--- src/rtl/mips_multicycle_ctrl_pkg.sv ---
// Shared encodings for the multicycle MIPS control unit: states, opcodes,
// funct codes and the ALU operation codes driven on the ALU interface.
package mips_ctrl_pkg;

  typedef enum logic [3:0] {
    S_FETCH   = 4'd0,
    S_DECODE  = 4'd1,
    S_MEMADR  = 4'd2,
    S_MEMRD   = 4'd3,
    S_MEMWB   = 4'd4,
    S_MEMWR   = 4'd5,
    S_EXECUTE = 4'd6,
    S_ALUWB   = 4'd7,
    S_BRANCH  = 4'd8,
    S_ADDIEX  = 4'd9,
    S_ADDIWB  = 4'd10,
    S_JUMP    = 4'd11
  } stateT;

  localparam logic [5:0] OP_R    = 6'b000000;
  localparam logic [5:0] OP_LW   = 6'b100011;
  localparam logic [5:0] OP_SW   = 6'b101011;
  localparam logic [5:0] OP_BEQ  = 6'b000100;
  localparam logic [5:0] OP_BNE  = 6'b000101;
  localparam logic [5:0] OP_ADDI = 6'b001000;
  localparam logic [5:0] OP_J    = 6'b000010;

  localparam logic [5:0] FN_ADD = 6'b100000;
  localparam logic [5:0] FN_SUB = 6'b100010;
  localparam logic [5:0] FN_AND = 6'b100100;
  localparam logic [5:0] FN_OR  = 6'b100101;
  localparam logic [5:0] FN_XOR = 6'b100110;
  localparam logic [5:0] FN_NOR = 6'b100111;
  localparam logic [5:0] FN_SLT = 6'b101010;

  localparam logic [3:0] ALU_ADD = 4'b0000;
  localparam logic [3:0] ALU_SUB = 4'b0010;
  localparam logic [3:0] ALU_AND = 4'b0100;
  localparam logic [3:0] ALU_OR  = 4'b0101;
  localparam logic [3:0] ALU_XOR = 4'b0110;
  localparam logic [3:0] ALU_NOR = 4'b0111;
  localparam logic [3:0] ALU_SLT = 4'b1010;

  // Supported opcodes other than R-type (R-type legality also needs Funct).
  function automatic logic isNonROp(input logic [5:0] op);
    return (op == OP_LW) || (op == OP_SW) || (op == OP_BEQ) ||
           (op == OP_BNE) || (op == OP_ADDI) || (op == OP_J);
  endfunction

endpackage

--- src/rtl/mips_multicycle_ctrl_if.sv ---
// Control-to-datapath bundle: instruction fields and Z flag in, enables and
// selects out. The control unit is the master side.
interface mips_ctrl_if;
  logic [5:0] Op;
  logic [5:0] Funct;
  logic       Zero;
  logic       IorD;
  logic       MemWrite;
  logic       IRWrite;
  logic       RegDst;
  logic       MemtoReg;
  logic       RegWrite;
  logic       ALUSrcA;
  logic [1:0] ALUSrcB;
  logic [3:0] AluOp;
  logic [1:0] PCSrc;
  logic       PCEn;
  logic       Illegal;
  logic [3:0] State;

  modport master (
    input  Op, Funct, Zero,
    output IorD, MemWrite, IRWrite, RegDst, MemtoReg, RegWrite,
           ALUSrcA, ALUSrcB, AluOp, PCSrc, PCEn, Illegal, State
  );

  modport slave (
    output Op, Funct, Zero,
    input  IorD, MemWrite, IRWrite, RegDst, MemtoReg, RegWrite,
           ALUSrcA, ALUSrcB, AluOp, PCSrc, PCEn, Illegal, State
  );
endinterface

--- src/rtl/mips_multicycle_ctrl_alu_decoder.sv ---
// R-type funct decoder: maps Funct to the ALU operation and flags
// unsupported funct codes.
module mips_alu_decoder
  import mips_ctrl_pkg::*;
(
  input  logic [5:0] Funct,
  output logic [3:0] AluOp,
  output logic       FunctValid
);

  always_comb begin
    AluOp      = ALU_ADD;
    FunctValid = 1'b1;
    case (Funct)
      FN_ADD:  AluOp = ALU_ADD;
      FN_SUB:  AluOp = ALU_SUB;
      FN_AND:  AluOp = ALU_AND;
      FN_OR:   AluOp = ALU_OR;
      FN_XOR:  AluOp = ALU_XOR;
      FN_NOR:  AluOp = ALU_NOR;
      FN_SLT:  AluOp = ALU_SLT;
      default: FunctValid = 1'b0;
    endcase
  end

endmodule

--- src/rtl/mips_multicycle_ctrl.sv ---
// Multicycle MIPS control unit: Moore FSM sequencing each instruction and
// driving the ALU operation plus every datapath enable and select.
module mips_multicycle_ctrl
  import mips_ctrl_pkg::*;
#(
  parameter logic [3:0] RESET_STATE = 4'd0
) (
  input  logic            CLK,
  input  logic            RESET_N,
  mips_ctrl_if.master     bus
);

  stateT      stateReg;
  logic [3:0] functAluOp;
  logic       functValid;

  mips_alu_decoder uAluDec (
    .Funct      (bus.Funct),
    .AluOp      (functAluOp),
    .FunctValid (functValid)
  );

  always_ff @(posedge CLK) begin
    if (!RESET_N) begin
      stateReg <= stateT'(RESET_STATE);
    end else begin
      case (stateReg)
        S_FETCH:  stateReg <= S_DECODE;
        S_DECODE: begin
          case (bus.Op)
            OP_LW, OP_SW:   stateReg <= S_MEMADR;
            OP_R:           stateReg <= functValid ? S_EXECUTE : S_FETCH;
            OP_BEQ, OP_BNE: stateReg <= S_BRANCH;
            OP_ADDI:        stateReg <= S_ADDIEX;
            OP_J:           stateReg <= S_JUMP;
            default:        stateReg <= S_FETCH;
          endcase
        end
        S_MEMADR: begin
          if (bus.Op == OP_LW)      stateReg <= S_MEMRD;
          else if (bus.Op == OP_SW) stateReg <= S_MEMWR;
          else                      stateReg <= S_FETCH;
        end
        S_MEMRD:   stateReg <= S_MEMWB;
        S_EXECUTE: stateReg <= S_ALUWB;
        S_ADDIEX:  stateReg <= S_ADDIWB;
        default:   stateReg <= S_FETCH;
      endcase
    end
  end

  // Moore outputs; only AluOp (EXECUTE), PCEn (BRANCH) and Illegal (DECODE)
  // look at the instruction fields or the Z flag.
  always_comb begin
    bus.IorD     = 1'b0;
    bus.MemWrite = 1'b0;
    bus.IRWrite  = 1'b0;
    bus.RegDst   = 1'b0;
    bus.MemtoReg = 1'b0;
    bus.RegWrite = 1'b0;
    bus.ALUSrcA  = 1'b0;
    bus.ALUSrcB  = 2'b00;
    bus.AluOp    = ALU_ADD;
    bus.PCSrc    = 2'b00;
    bus.PCEn     = 1'b0;
    bus.Illegal  = 1'b0;
    bus.State    = stateReg;
    case (stateReg)
      S_FETCH: begin
        bus.ALUSrcB = 2'b01;
        bus.IRWrite = 1'b1;
        bus.PCEn    = 1'b1;
      end
      S_DECODE: begin
        bus.ALUSrcB = 2'b11;
        bus.Illegal = (bus.Op == OP_R) ? !functValid : !isNonROp(bus.Op);
      end
      S_MEMADR: begin
        bus.ALUSrcA = 1'b1;
        bus.ALUSrcB = 2'b10;
      end
      S_MEMRD: bus.IorD = 1'b1;
      S_MEMWB: begin
        bus.MemtoReg = 1'b1;
        bus.RegWrite = 1'b1;
      end
      S_MEMWR: begin
        bus.IorD     = 1'b1;
        bus.MemWrite = 1'b1;
      end
      S_EXECUTE: begin
        bus.ALUSrcA = 1'b1;
        bus.AluOp   = functAluOp;
      end
      S_ALUWB: begin
        bus.RegDst   = 1'b1;
        bus.RegWrite = 1'b1;
      end
      S_BRANCH: begin
        bus.ALUSrcA = 1'b1;
        bus.AluOp   = ALU_SUB;
        bus.PCSrc   = 2'b01;
        bus.PCEn    = ((bus.Op == OP_BEQ) && bus.Zero) ||
                      ((bus.Op == OP_BNE) && !bus.Zero);
      end
      S_ADDIEX: begin
        bus.ALUSrcA = 1'b1;
        bus.ALUSrcB = 2'b10;
      end
      S_ADDIWB: bus.RegWrite = 1'b1;
      S_JUMP: begin
        bus.PCSrc = 2'b10;
        bus.PCEn  = 1'b1;
      end
      default: bus.State = stateReg;
    endcase
  end

endmodule

--- src/flat_wrapper.sv ---
// flat-port wrapper written by rule: the top's interface ports become plain ports
module mips_multicycle_ctrl_flat import mips_ctrl_pkg::*;
#(
  parameter logic [3:0] RESET_STATE = 4'd0
)
  (CLK, RESET_N, bus_Op, bus_Funct, bus_Zero, bus_IorD, bus_MemWrite, bus_IRWrite, bus_RegDst, bus_MemtoReg, bus_RegWrite, bus_ALUSrcA, bus_ALUSrcB, bus_AluOp, bus_PCSrc, bus_PCEn, bus_Illegal, bus_State);
  mips_ctrl_if bus_i ();
  input  logic CLK;
  input  logic RESET_N;
  input wire logic [$bits(bus_i.Op)-1:0] bus_Op;
  input wire logic [$bits(bus_i.Funct)-1:0] bus_Funct;
  input wire logic [$bits(bus_i.Zero)-1:0] bus_Zero;
  output wire logic [$bits(bus_i.IorD)-1:0] bus_IorD;
  output wire logic [$bits(bus_i.MemWrite)-1:0] bus_MemWrite;
  output wire logic [$bits(bus_i.IRWrite)-1:0] bus_IRWrite;
  output wire logic [$bits(bus_i.RegDst)-1:0] bus_RegDst;
  output wire logic [$bits(bus_i.MemtoReg)-1:0] bus_MemtoReg;
  output wire logic [$bits(bus_i.RegWrite)-1:0] bus_RegWrite;
  output wire logic [$bits(bus_i.ALUSrcA)-1:0] bus_ALUSrcA;
  output wire logic [$bits(bus_i.ALUSrcB)-1:0] bus_ALUSrcB;
  output wire logic [$bits(bus_i.AluOp)-1:0] bus_AluOp;
  output wire logic [$bits(bus_i.PCSrc)-1:0] bus_PCSrc;
  output wire logic [$bits(bus_i.PCEn)-1:0] bus_PCEn;
  output wire logic [$bits(bus_i.Illegal)-1:0] bus_Illegal;
  output wire logic [$bits(bus_i.State)-1:0] bus_State;
  assign bus_i.Op = bus_Op;
  assign bus_i.Funct = bus_Funct;
  assign bus_i.Zero = bus_Zero;
  assign bus_IorD = bus_i.IorD;
  assign bus_MemWrite = bus_i.MemWrite;
  assign bus_IRWrite = bus_i.IRWrite;
  assign bus_RegDst = bus_i.RegDst;
  assign bus_MemtoReg = bus_i.MemtoReg;
  assign bus_RegWrite = bus_i.RegWrite;
  assign bus_ALUSrcA = bus_i.ALUSrcA;
  assign bus_ALUSrcB = bus_i.ALUSrcB;
  assign bus_AluOp = bus_i.AluOp;
  assign bus_PCSrc = bus_i.PCSrc;
  assign bus_PCEn = bus_i.PCEn;
  assign bus_Illegal = bus_i.Illegal;
  assign bus_State = bus_i.State;
  mips_multicycle_ctrl #(.RESET_STATE(RESET_STATE)) u_core (.CLK(CLK), .RESET_N(RESET_N), .bus(bus_i));
endmodule
--- config.mk ---
export PLATFORM = asap7
export DESIGN_NAME = mips_multicycle_ctrl_flat
export DESIGN_NICKNAME = d
export VERILOG_FILES = /design/src/rtl/mips_multicycle_ctrl_pkg.sv /design/src/rtl/mips_multicycle_ctrl_if.sv /design/src/rtl/mips_multicycle_ctrl_alu_decoder.sv /design/src/rtl/mips_multicycle_ctrl.sv /design/src/flat_wrapper.sv
export SDC_FILE = /design/constraint.sdc
export NUM_CORES = 1
export LEC_CHECK = 0
export BUFFER_PORTS_ARGS = -buffer_cell BUFx2_ASAP7_75t_R
export CORE_MARGIN = 1.2
export CORE_UTILIZATION = 38
export CORNER = WC
export DETAILED_ROUTE_END_ITERATION = 8
export HOLD_SLACK_MARGIN = 10.0
export PLACE_DENSITY = 0.66
export RECOVER_POWER = 100
export SYNTH_ARGS = -nofsm -noshare
export SYNTH_HDL_FRONTEND = slang
export SYNTH_SLANG_ARGS = --single-unit
--- constraint.sdc ---
# times in ps, capacitances in fF
create_clock -name CLK -period 479 [get_ports CLK]
set_input_delay 95.8 -clock CLK [delete_from_list [all_inputs] [get_ports CLK]]
set_output_delay 95.8 -clock CLK [all_outputs]
set_load 1 [all_outputs]
# == Word-level counts from Yosys, hierarchy flattened ==
# Cells that the tools add are included.
# word_totals
ff_bits,4
latchBits,0
ramBits,0
romBits,0
inputBits,15
mem_count,0
# op_classes
n_addsub,0
multipliers,0
div,0
magnitude_cmp,0
n_eq_ne,24
shift,0
muxes,20
bitwise,0
reduce_logical,21
# op_table
cell,n
"6-bit == test, second input constant",9
4-bit case mux with 6 select lines,2
4-bit case mux with 5 select lines,1
"4-bit by 3-bit == test with 1-bit output, second input constant",4
"4-bit == test, second input constant",4
"6-bit by 3-bit == test with 1-bit output, second input constant",2
1-bit 2-to-1 mux,10
2-bit OR reduction,5
"4-bit by 2-bit == test with 1-bit output, second input constant",2
4-bit case mux with 2 select lines,1
7-bit OR reduction,1
"6-bit by 2-bit == test with 1-bit output, second input constant",1
"6-bit by 4-bit == test with 1-bit output, second input constant",1
6-bit zero test,1
1-bit logical OR,6
3-bit 2-to-1 mux,2
2-bit case mux with 3 select lines,1
"4-bit by 1-bit == test with 1-bit output, second input constant",1
4-bit zero test,1
4-bit 2-to-1 mux,1
2-bit case mux with 2 select lines,1
4-bit OR reduction,1
1-bit zero test,3
3-bit OR reduction,1
2 further kinds,3

# == Logic depth before layout (Yosys ltp) ==
# Gate-level depths: netlist (run 1).
# logic_depth
depth_word,9
depth_mapped,6
depth_no_buf,5

# == Cells and area by module ==
# Synthesis (run 1) repeated with hierarchy kept, for this count alone.
# unflattened
cells_unflattened,90
area_unflattened_um2,9.973
# modules_own_cells
module,instances,cells_per_inst,area_per_inst_um2,seq_area_each_um2
mips_multicycle_ctrl,1,77,8.835,1.166
mips_alu_decoder,1,13,1.137,0.000

# == Least setup slack after synthesis (run 1) ==
# No wires, ideal clock.
# synth_path
path_type,reg2out
startpoint,register u_core.stateReg[1] (netlist: u_core.bus.State[1])
endpoint,output bus_PCEn
t_arrival_ps,295.9
t_required_ps,383.2
setup_slack_ps,87.3
path_stages_with_launch,6
path_buffers,1
path_cell_list,DFFHQNx1 > AND2x4 > AND3x1 > BUFx3 > AND4x1 > OR3x2
# synth_via
elab_chain_cells,3
# synth_rtl
element,line_no,rtl
"start, declared",mips_multicycle_ctrl.sv:13,stateT stateReg;
"start signal, assigned",mips_multicycle_ctrl.sv:25,stateReg <= stateT'(RESET_STATE);
"start signal, assigned",mips_multicycle_ctrl.sv:32,OP_R: stateReg <= functValid ? S_EXECUTE : S_FETCH;
4-bit == test / 4-bit zero test (equally long branches),mips_multicycle_ctrl.sv:68,case (stateReg)
2-bit OR reduction (no line),--,
1-bit case mux with 2 select lines *,mips_multicycle_ctrl.sv:68,
"end, declared",flat_wrapper.sv:23,output wire logic [$bits(bus_i.PCEn)-1:0] bus_PCEn;
# Mark *: on every way between the ends. The rest lies on a longest branch, timed or not.

# == Worst setup path after layout (run 1) ==
# layout_path
startpoint,register u_core.stateReg[1] (netlist: u_core.bus.State[1])
endpoint,output bus_AluOp[3]
# layout_via
elab_chain_cells,2
# layout_rtl
element,line_no,rtl
4-bit == test / 4-bit by 3-bit == test with 1-bit output (equally long branches),mips_multicycle_ctrl.sv:68,
4-bit case mux with 2 select lines *,mips_multicycle_ctrl.sv:68,
"end, declared",flat_wrapper.sv:21,output wire logic [$bits(bus_i.AluOp)-1:0] bus_AluOp;
# Marks and branches as above.

==> impl_results.md, run 1 <==
- Final setup margin: 9.324 ps
- Top-area cell type share of the netlist area: 12.60%
- Area leader, netlist: DFFHQNx1
- P per Cell Area: 2084 mW/mm^2
- Syn Area/Cell: 0.1052 sq um
- Final WL: 257 um
- Peak VDD IR: 1.191 mV
- Class of the worst hold path: input port to flip-flop
- Hold Startpoint: RESET_N
- Die height: 7.335 um
- Sequential element share of the synthesized area: 12.60%
- Asr flop ratio synth: 0%
- H-tree levels: 1
- Gr usage total: 5.992%
- Dpl ws: 47.42 ps
- Yosys warning count: 1
- Fin. Hold Viols: 0
- Slew Viols, Final: 0
- Final Cycle Share: 98.05%
- RR Startpoint: u_core.bus.State[1]$_SDFF_PN0_
- Cell with the most instances after synthesis: AND3x1
- Placed Area: 12.55 sq um
- Nets: 148
- Minimum hold slack: 102.4 ps
- CTS Buf Count: 3
- Maximum clock rate: 2.129 GHz
- Post-layout util: 59.93%
- DIE WIDTH: 7.335 um
- Post-Place Cells: 155
- Gate count of the mapped netlist: 88
- DP HPWL: 204.2 um
- CTS clk-pin slew, worst paths: 17 ps
- Setup violators final: 0
- Max FFs per register: 4
- Max-slew headroom: 72.05%
- CTS max path bufs: 2
- Pre-Repair DR Iteration Count: 2
- Top cells by area, synth: DFFHQNx1, AND3x1, OA21x2
- Via count: 988
- Crit path from: u_core.bus.State[1]$_SDFF_PN0_
- Top-Level Pins: 36
- Initial DRC Count: 14
- Core ar.: 22.31 sq um
- Placer Congestion: 0.5068
- Residual DRC: 0
- PortBufs: 35
- Max_cap viols: 0
- Largest net degree at the start of global routing: 10
- Non-Filler Instances: 165
- Worst Skew: 2.396 ps
- Finished layout cell area: 13.37 sq um
- Arrival @ worst endpoint: 374 ps
- Sink Count: 4
- Setup CP Type: flip-flop to primary output
- Crit path max fanout: 5
- Worst slew pin tran: 89.43 ps
- Outcome: finished clean
- Number of global-route vias before repair: 978
- Vias per inst: 5.988
- Flops & latches, synth: 4
- WP data required: 383 ps
- Synth top cells by count: AND3x1, INVx1, AND2x2, OA21x2, AO21x1
- Clock Latency Late Sink: 52 ps
- CTS Root Cell: BUFx2
- Synth Cell Area: 9.258 sq um
- Initial Util: 41.50%
- Die area: 53.80 sq um
- Primary FF master, synth: DFFHQNx1
- Syn Nets: 103
- First-pass GRT wire length: 396 um
- Hold buffer count at CTS: 0
- Area Growth Syn to Fin: 44.41%
- Worst Setup End Kind: primary output
- Gr ovfl total: 0
- Fraction of layout cells with a size suffix above 1: 61.07%
- FP Rows: 17
- Crit path launch type: flip-flop
- Remaining antenna violation count after routing: 0
- Final Critical Period: 469.7 ps
- Static Leakage: 204.1 nW
- Yosys cell types: 30
- Per-cell routed wire length: 1.558 um
- Antenna Cells: 0
- CTS tree: built
## power by group
group	internal, W	leakage [nW]	switching (W)
logic	0.00000568	190	0.00000492
clock network	0.00000491	2.83	0.00000342
registers	0.00000821	11.1	0.000000526
total	0.0000188	204	0.00000886
## cell usage in the layout (no fill, tap or decap), types with 3 or more instances in the layout
cell type   n
OR3x1       3
OA21x2      7
AND4x1      3
INVx1      12
AND3x1     12
DFFHQNx1    3
NAND2x1     3
AO21x1      6
NOR2x1      3
BUFx2      44
INVx2       3
AND2x2      7
BUFx3       4
## metal layers
metal	vias to the layer above	track usage [%]	wire length [um]
M1	393	-	-
M2	515	10.72	84
M3	61	12.34	127
M4	19	1.770	25
M5	0	4.542	20
M6	0	0	0
M7	-	0	0
## through the flow
stage,power (W),TNS (ps)
floorplan,0.00001537,0
global placement,0.00001947,0
detailed placement,0.00001950,0
CTS,0.00002774,0
global route,0.00002897,-1.425
finish,0.00002787,0
## critical path, stage by stage (launching register included)
cell	delay (ps)
DFFHQNx1	108
NOR2x2	24
AND3x1	47
AND3x2	51
AND5x1	63
BUFx3	28
## final timing paths
kind / endpoint / slack (ps) / depth (start not counted)
setup / recovery: bus_AluOp[3] / 9 / 5
hold / removal: u_core.bus.State[2]$_SDFF_PN0_ / 102 / 3
setup reg to reg: u_core.bus.State[1]$_SDFF_PN0_ / 128 / 6
hold reg to reg: u_core.bus.State[0]$_SDFF_PN0_ / 137 / 2
## timing repair
item	in CTS	in global routing
setup buffers	2	5
endpoints found under the setup margin	2	5
resized for setup	0	5
pin swaps	0	4
## cell families (layout without fill, tap and decap cells)
group | count (synthesis) | after routing | synth area share, %
flops | 4 | 4 | 12.60
xor+xnor | 2 | 2 | 3.465
simple gates | 43 | 43 | 47.87
buf+inv | 20 | 63 | 12.60
compound gates | 19 | 19 | 23.46
## cell type report
cell class                      count  area (sq um)
Timing Repair Buffer               45         3.339
Clock buffer                        3        0.2187
Tap cell                           34        0.9914
Multi-Input combinational cell     64         6.940
Sequential cell                     4         1.181
Fill cell                         135         8.938
Inverter                           15        0.6998
Power figures use the tool's default switching activity.
==> run 2, diff against run 1 <==
CELL_PAD_IN_SITES_DETAIL_PLACEMENT = 0   (was default)
CELL_PAD_IN_SITES_GLOBAL_PLACEMENT = 1   (was default)
CORE_UTILIZATION = 33   (was 38)
PLACE_DENSITY = 0.78   (was 0.66)
==> impl_results.md, run 2 (synthesized netlist as in run 1, its figures left out) <==
- Final Cycle Share: 96.98% (-1.1 points)
- Sink Count: 4 (unchanged)
- Fin. Hold Viols: 0 (unchanged)
- Worst Hold End: u_core.bus.State[3]$_SDFF_PN0_
- Class of the worst hold path: input port to flip-flop
- Gr ovfl total: 0 (unchanged)
- Setup CP Type: flip-flop to primary output
- DP HPWL: 208.8 um (+2.3%)
- H-tree levels: 1 (unchanged)
- Critical-path top delay cell: DFFHQNx2
- Clock Latency Late Sink: 52 ps (about the same)
- RR Startpoint: u_core.bus.State[3]$_SDFF_PN0_
- Die height: 7.696 um (+4.9%)
- Nets: 146 (-1.4%)
- Core ar.: 26.87 sq um (+20%)
- Per-cell routed wire length: 1.509 um (-3.1%)
- Post-Place Cells: 159 (+2.6%)
- Initial DRC Count: 28 (+14)
- DIE WIDTH: 7.696 um (+4.9%)
- Post-layout util: 49.81% (-10 points)
- Residual DRC: 0 (unchanged)
- Final WL: 252 um (-1.9%)
- RSZ-0062 raised after global routing: true
- Max_cap viols: 0 (unchanged)
- Top-Level Pins: 36 (unchanged)
- WP data required: 383 ps (about the same)
- Setup violators final: 0 (unchanged)
- Maximum clock rate: 2.153 GHz (+1.1%)
- Max FFs per register: 4 (unchanged)
- Hold Startpoint: RESET_N
- Fill count: 183 (+36%)
- P per Cell Area: 2075 mW/mm^2 (-0.42%)
- Area Growth Syn to Fin: 44.57%
- Commonest non-fill, non-tap cell in the layout: BUFx2
- Arrival @ worst endpoint: 369 ps (-5 ps)
- Hold path cells: 3 (unchanged)
- Worst slew pin tran: 93.93 ps (+4.502 ps)
- CTS clk-pin slew, worst paths: 17 ps (about the same)
- Fraction of layout cells with a size suffix above 1: 60.47% (-0.60 points)
- Reg2reg end: u_core.bus.State[1]$_SDFF_PN0_
- Gr usage total: 5.155% (-0.84 points)
- FF+latch area: 1.196 sq um (+1.2%)
- Area occupied by multi-input gates: 6.940 sq um (unchanged)
- M3 Usage GRT: 10.20% (-2.1 points)
- Antenna Cells: 0 (unchanged)
- CTS tree: built
- Remaining antenna violation count after routing: 0 (unchanged)
- Worst r2r path cells: 6 (unchanged)
- CTS Root Cell: BUFx2
- R2R Setup Slk: 113 ps (-15 ps)
- FP Rows: 19 (+2)
- CTS max path bufs: 2 (unchanged)
- Hold buffer count at CTS: 0 (unchanged)
- Die area: 59.23 sq um (+10%)
- Placer Congestion: 0.4712 (-7.0%)
- PortBufs: 35 (unchanged)
- Busiest grt layer: M2
- Vias per inst: 5.521 (-7.8%)
- Max-slew headroom: 70.65% (-1.4 points)
- Peak VDD IR: 0.7825 mV (-34%)
- Largest net degree at the start of global routing: 10 (unchanged)
- Worst Setup End Kind: primary output
- Crit path cell chain: NOR2x2 > AND3x1 > AND3x2 > AND3x4 > AND2x4 > BUFx6f
- M4 GRT Util: 1.977% (+0.21 points)
- Crit path launch type: flip-flop
- Via count: 922 (-6.7%)
- M2 usage: 10.32% (-0.40 points)
- Pre-Repair DR Iteration Count: 2 (unchanged)
- Worst Skew: 2.834 ps (+0.4375 ps)
- Most frequent cells in the layout: BUFx2, INVx1, AND3x1, AND2x2, OA21x2
- Non-Filler Instances: 167 (+1.2%)
- Crit path max fanout: 4 (-1)
- Number of global-route vias before repair: 940 (-3.9%)
- Outcome: finished clean
- First-pass GRT wire length: 395 um (-0.25%)
- CTS Buf Count: 3 (unchanged)
- Slew Viols, Final: 0 (unchanged)
- Crit path largest cell delay: 111 ps (+3 ps)
- Static Leakage: 202.5 nW (-0.82%)
- Final Critical Period: 464.5 ps (-5.129 ps)
- Initial Util: 34.45% (-7.0 points)
[run 2: changes by cell type in the layout (fill, tap and decap cells not counted), sizes merged]
cell,previous run,this run
BUF,48,46
[run 2: through the flow]
stage | setup TNS, ps | worst slack (ps) | hold slack (ps) | instance area [sq um] | total power (W)
after floorplan | 0 | 87.32 | 108.8 | 9.258 | 0.00001537
after global placement | 0 | 48.38 | 132.7 | 12.67 | 0.00001948
after detailed placement | 0 | 47.56 | 130.3 | 12.67 | 0.00001950
after CTS | 0 | 2.391 | 104.6 | 13.06 | 0.00002758
after global routing | -0.4847 | -0.4847 | 103.8 | 13.38 | 0.00002926
final | 0 | 14.45 | 104.9 | 13.38 | 0.00002778
[run 2: report_power, final]
| part | leakage, nW | total, W | switching [W] | internal (W) |
|---|---|---|---|---|
| sequential | 11.4 | 0.00000847 | 0.000000300 | 0.00000816 |
| combinational | 188 | 0.0000110 | 0.00000505 | 0.00000572 |
| clock | 2.83 | 0.00000834 | 0.00000343 | 0.00000491 |
[run 2: final cells by class]
cell class | instances | share of cell area (%)
Multi-Input combinational cell | 64 | 51.85
Sequential cell | 4 | 8.932
Clock buffer | 3 | 1.634
Timing Repair Buffer | 43 | 24.18
Inverter | 15 | 5.120
Tap cell | 38 | 8.279
[run 2: how the worst max path moves through the flow]
stage	startpoint	endpoint	cells past startpoint
after detailed placement	bus_Op[1]	bus_Illegal	5
after floorplan	u_core.bus.State[1]$_SDFF_PN0_	bus_PCEn	5
after CTS	u_core.bus.State[2]$_SDFF_PN0_	bus_AluOp[0]	6
after global routing	u_core.bus.State[2]$_SDFF_PN0_	bus_AluOp[0]	6
final	u_core.bus.State[2]$_SDFF_PN0_	bus_AluOp[0]	6
after global placement	bus_Op[1]	bus_Illegal	5
[run 2: worst max-delay path: cells and delay by family, from the launching register on]
| kind | cells | cell delay, ps |
|---|---|---|
| AND/OR/NAND/NOR | 5 | 184 |
| flip-flops | 1 | 111 |
| buffers and inverters | 1 | 21 |
[run 2: per-layer routing]
layer / up-vias / routed length (um)
M1: 389 / -
M2: 461 / 99
M3: 58 / 116
M4: 14 / 25
M5: 0 / 10
M6: 0 / 0
M7: - / 0
[run 2: repair_timing]
| item | CTS | global route |
|---|---|---|
| pin swaps | 0 | 3 |
| endpoints found under the setup margin | 3 | 3 |
| gates cloned | 0 | 0 |
| setup buffers | 2 | 3 |
| resized for setup | 2 | 5 |
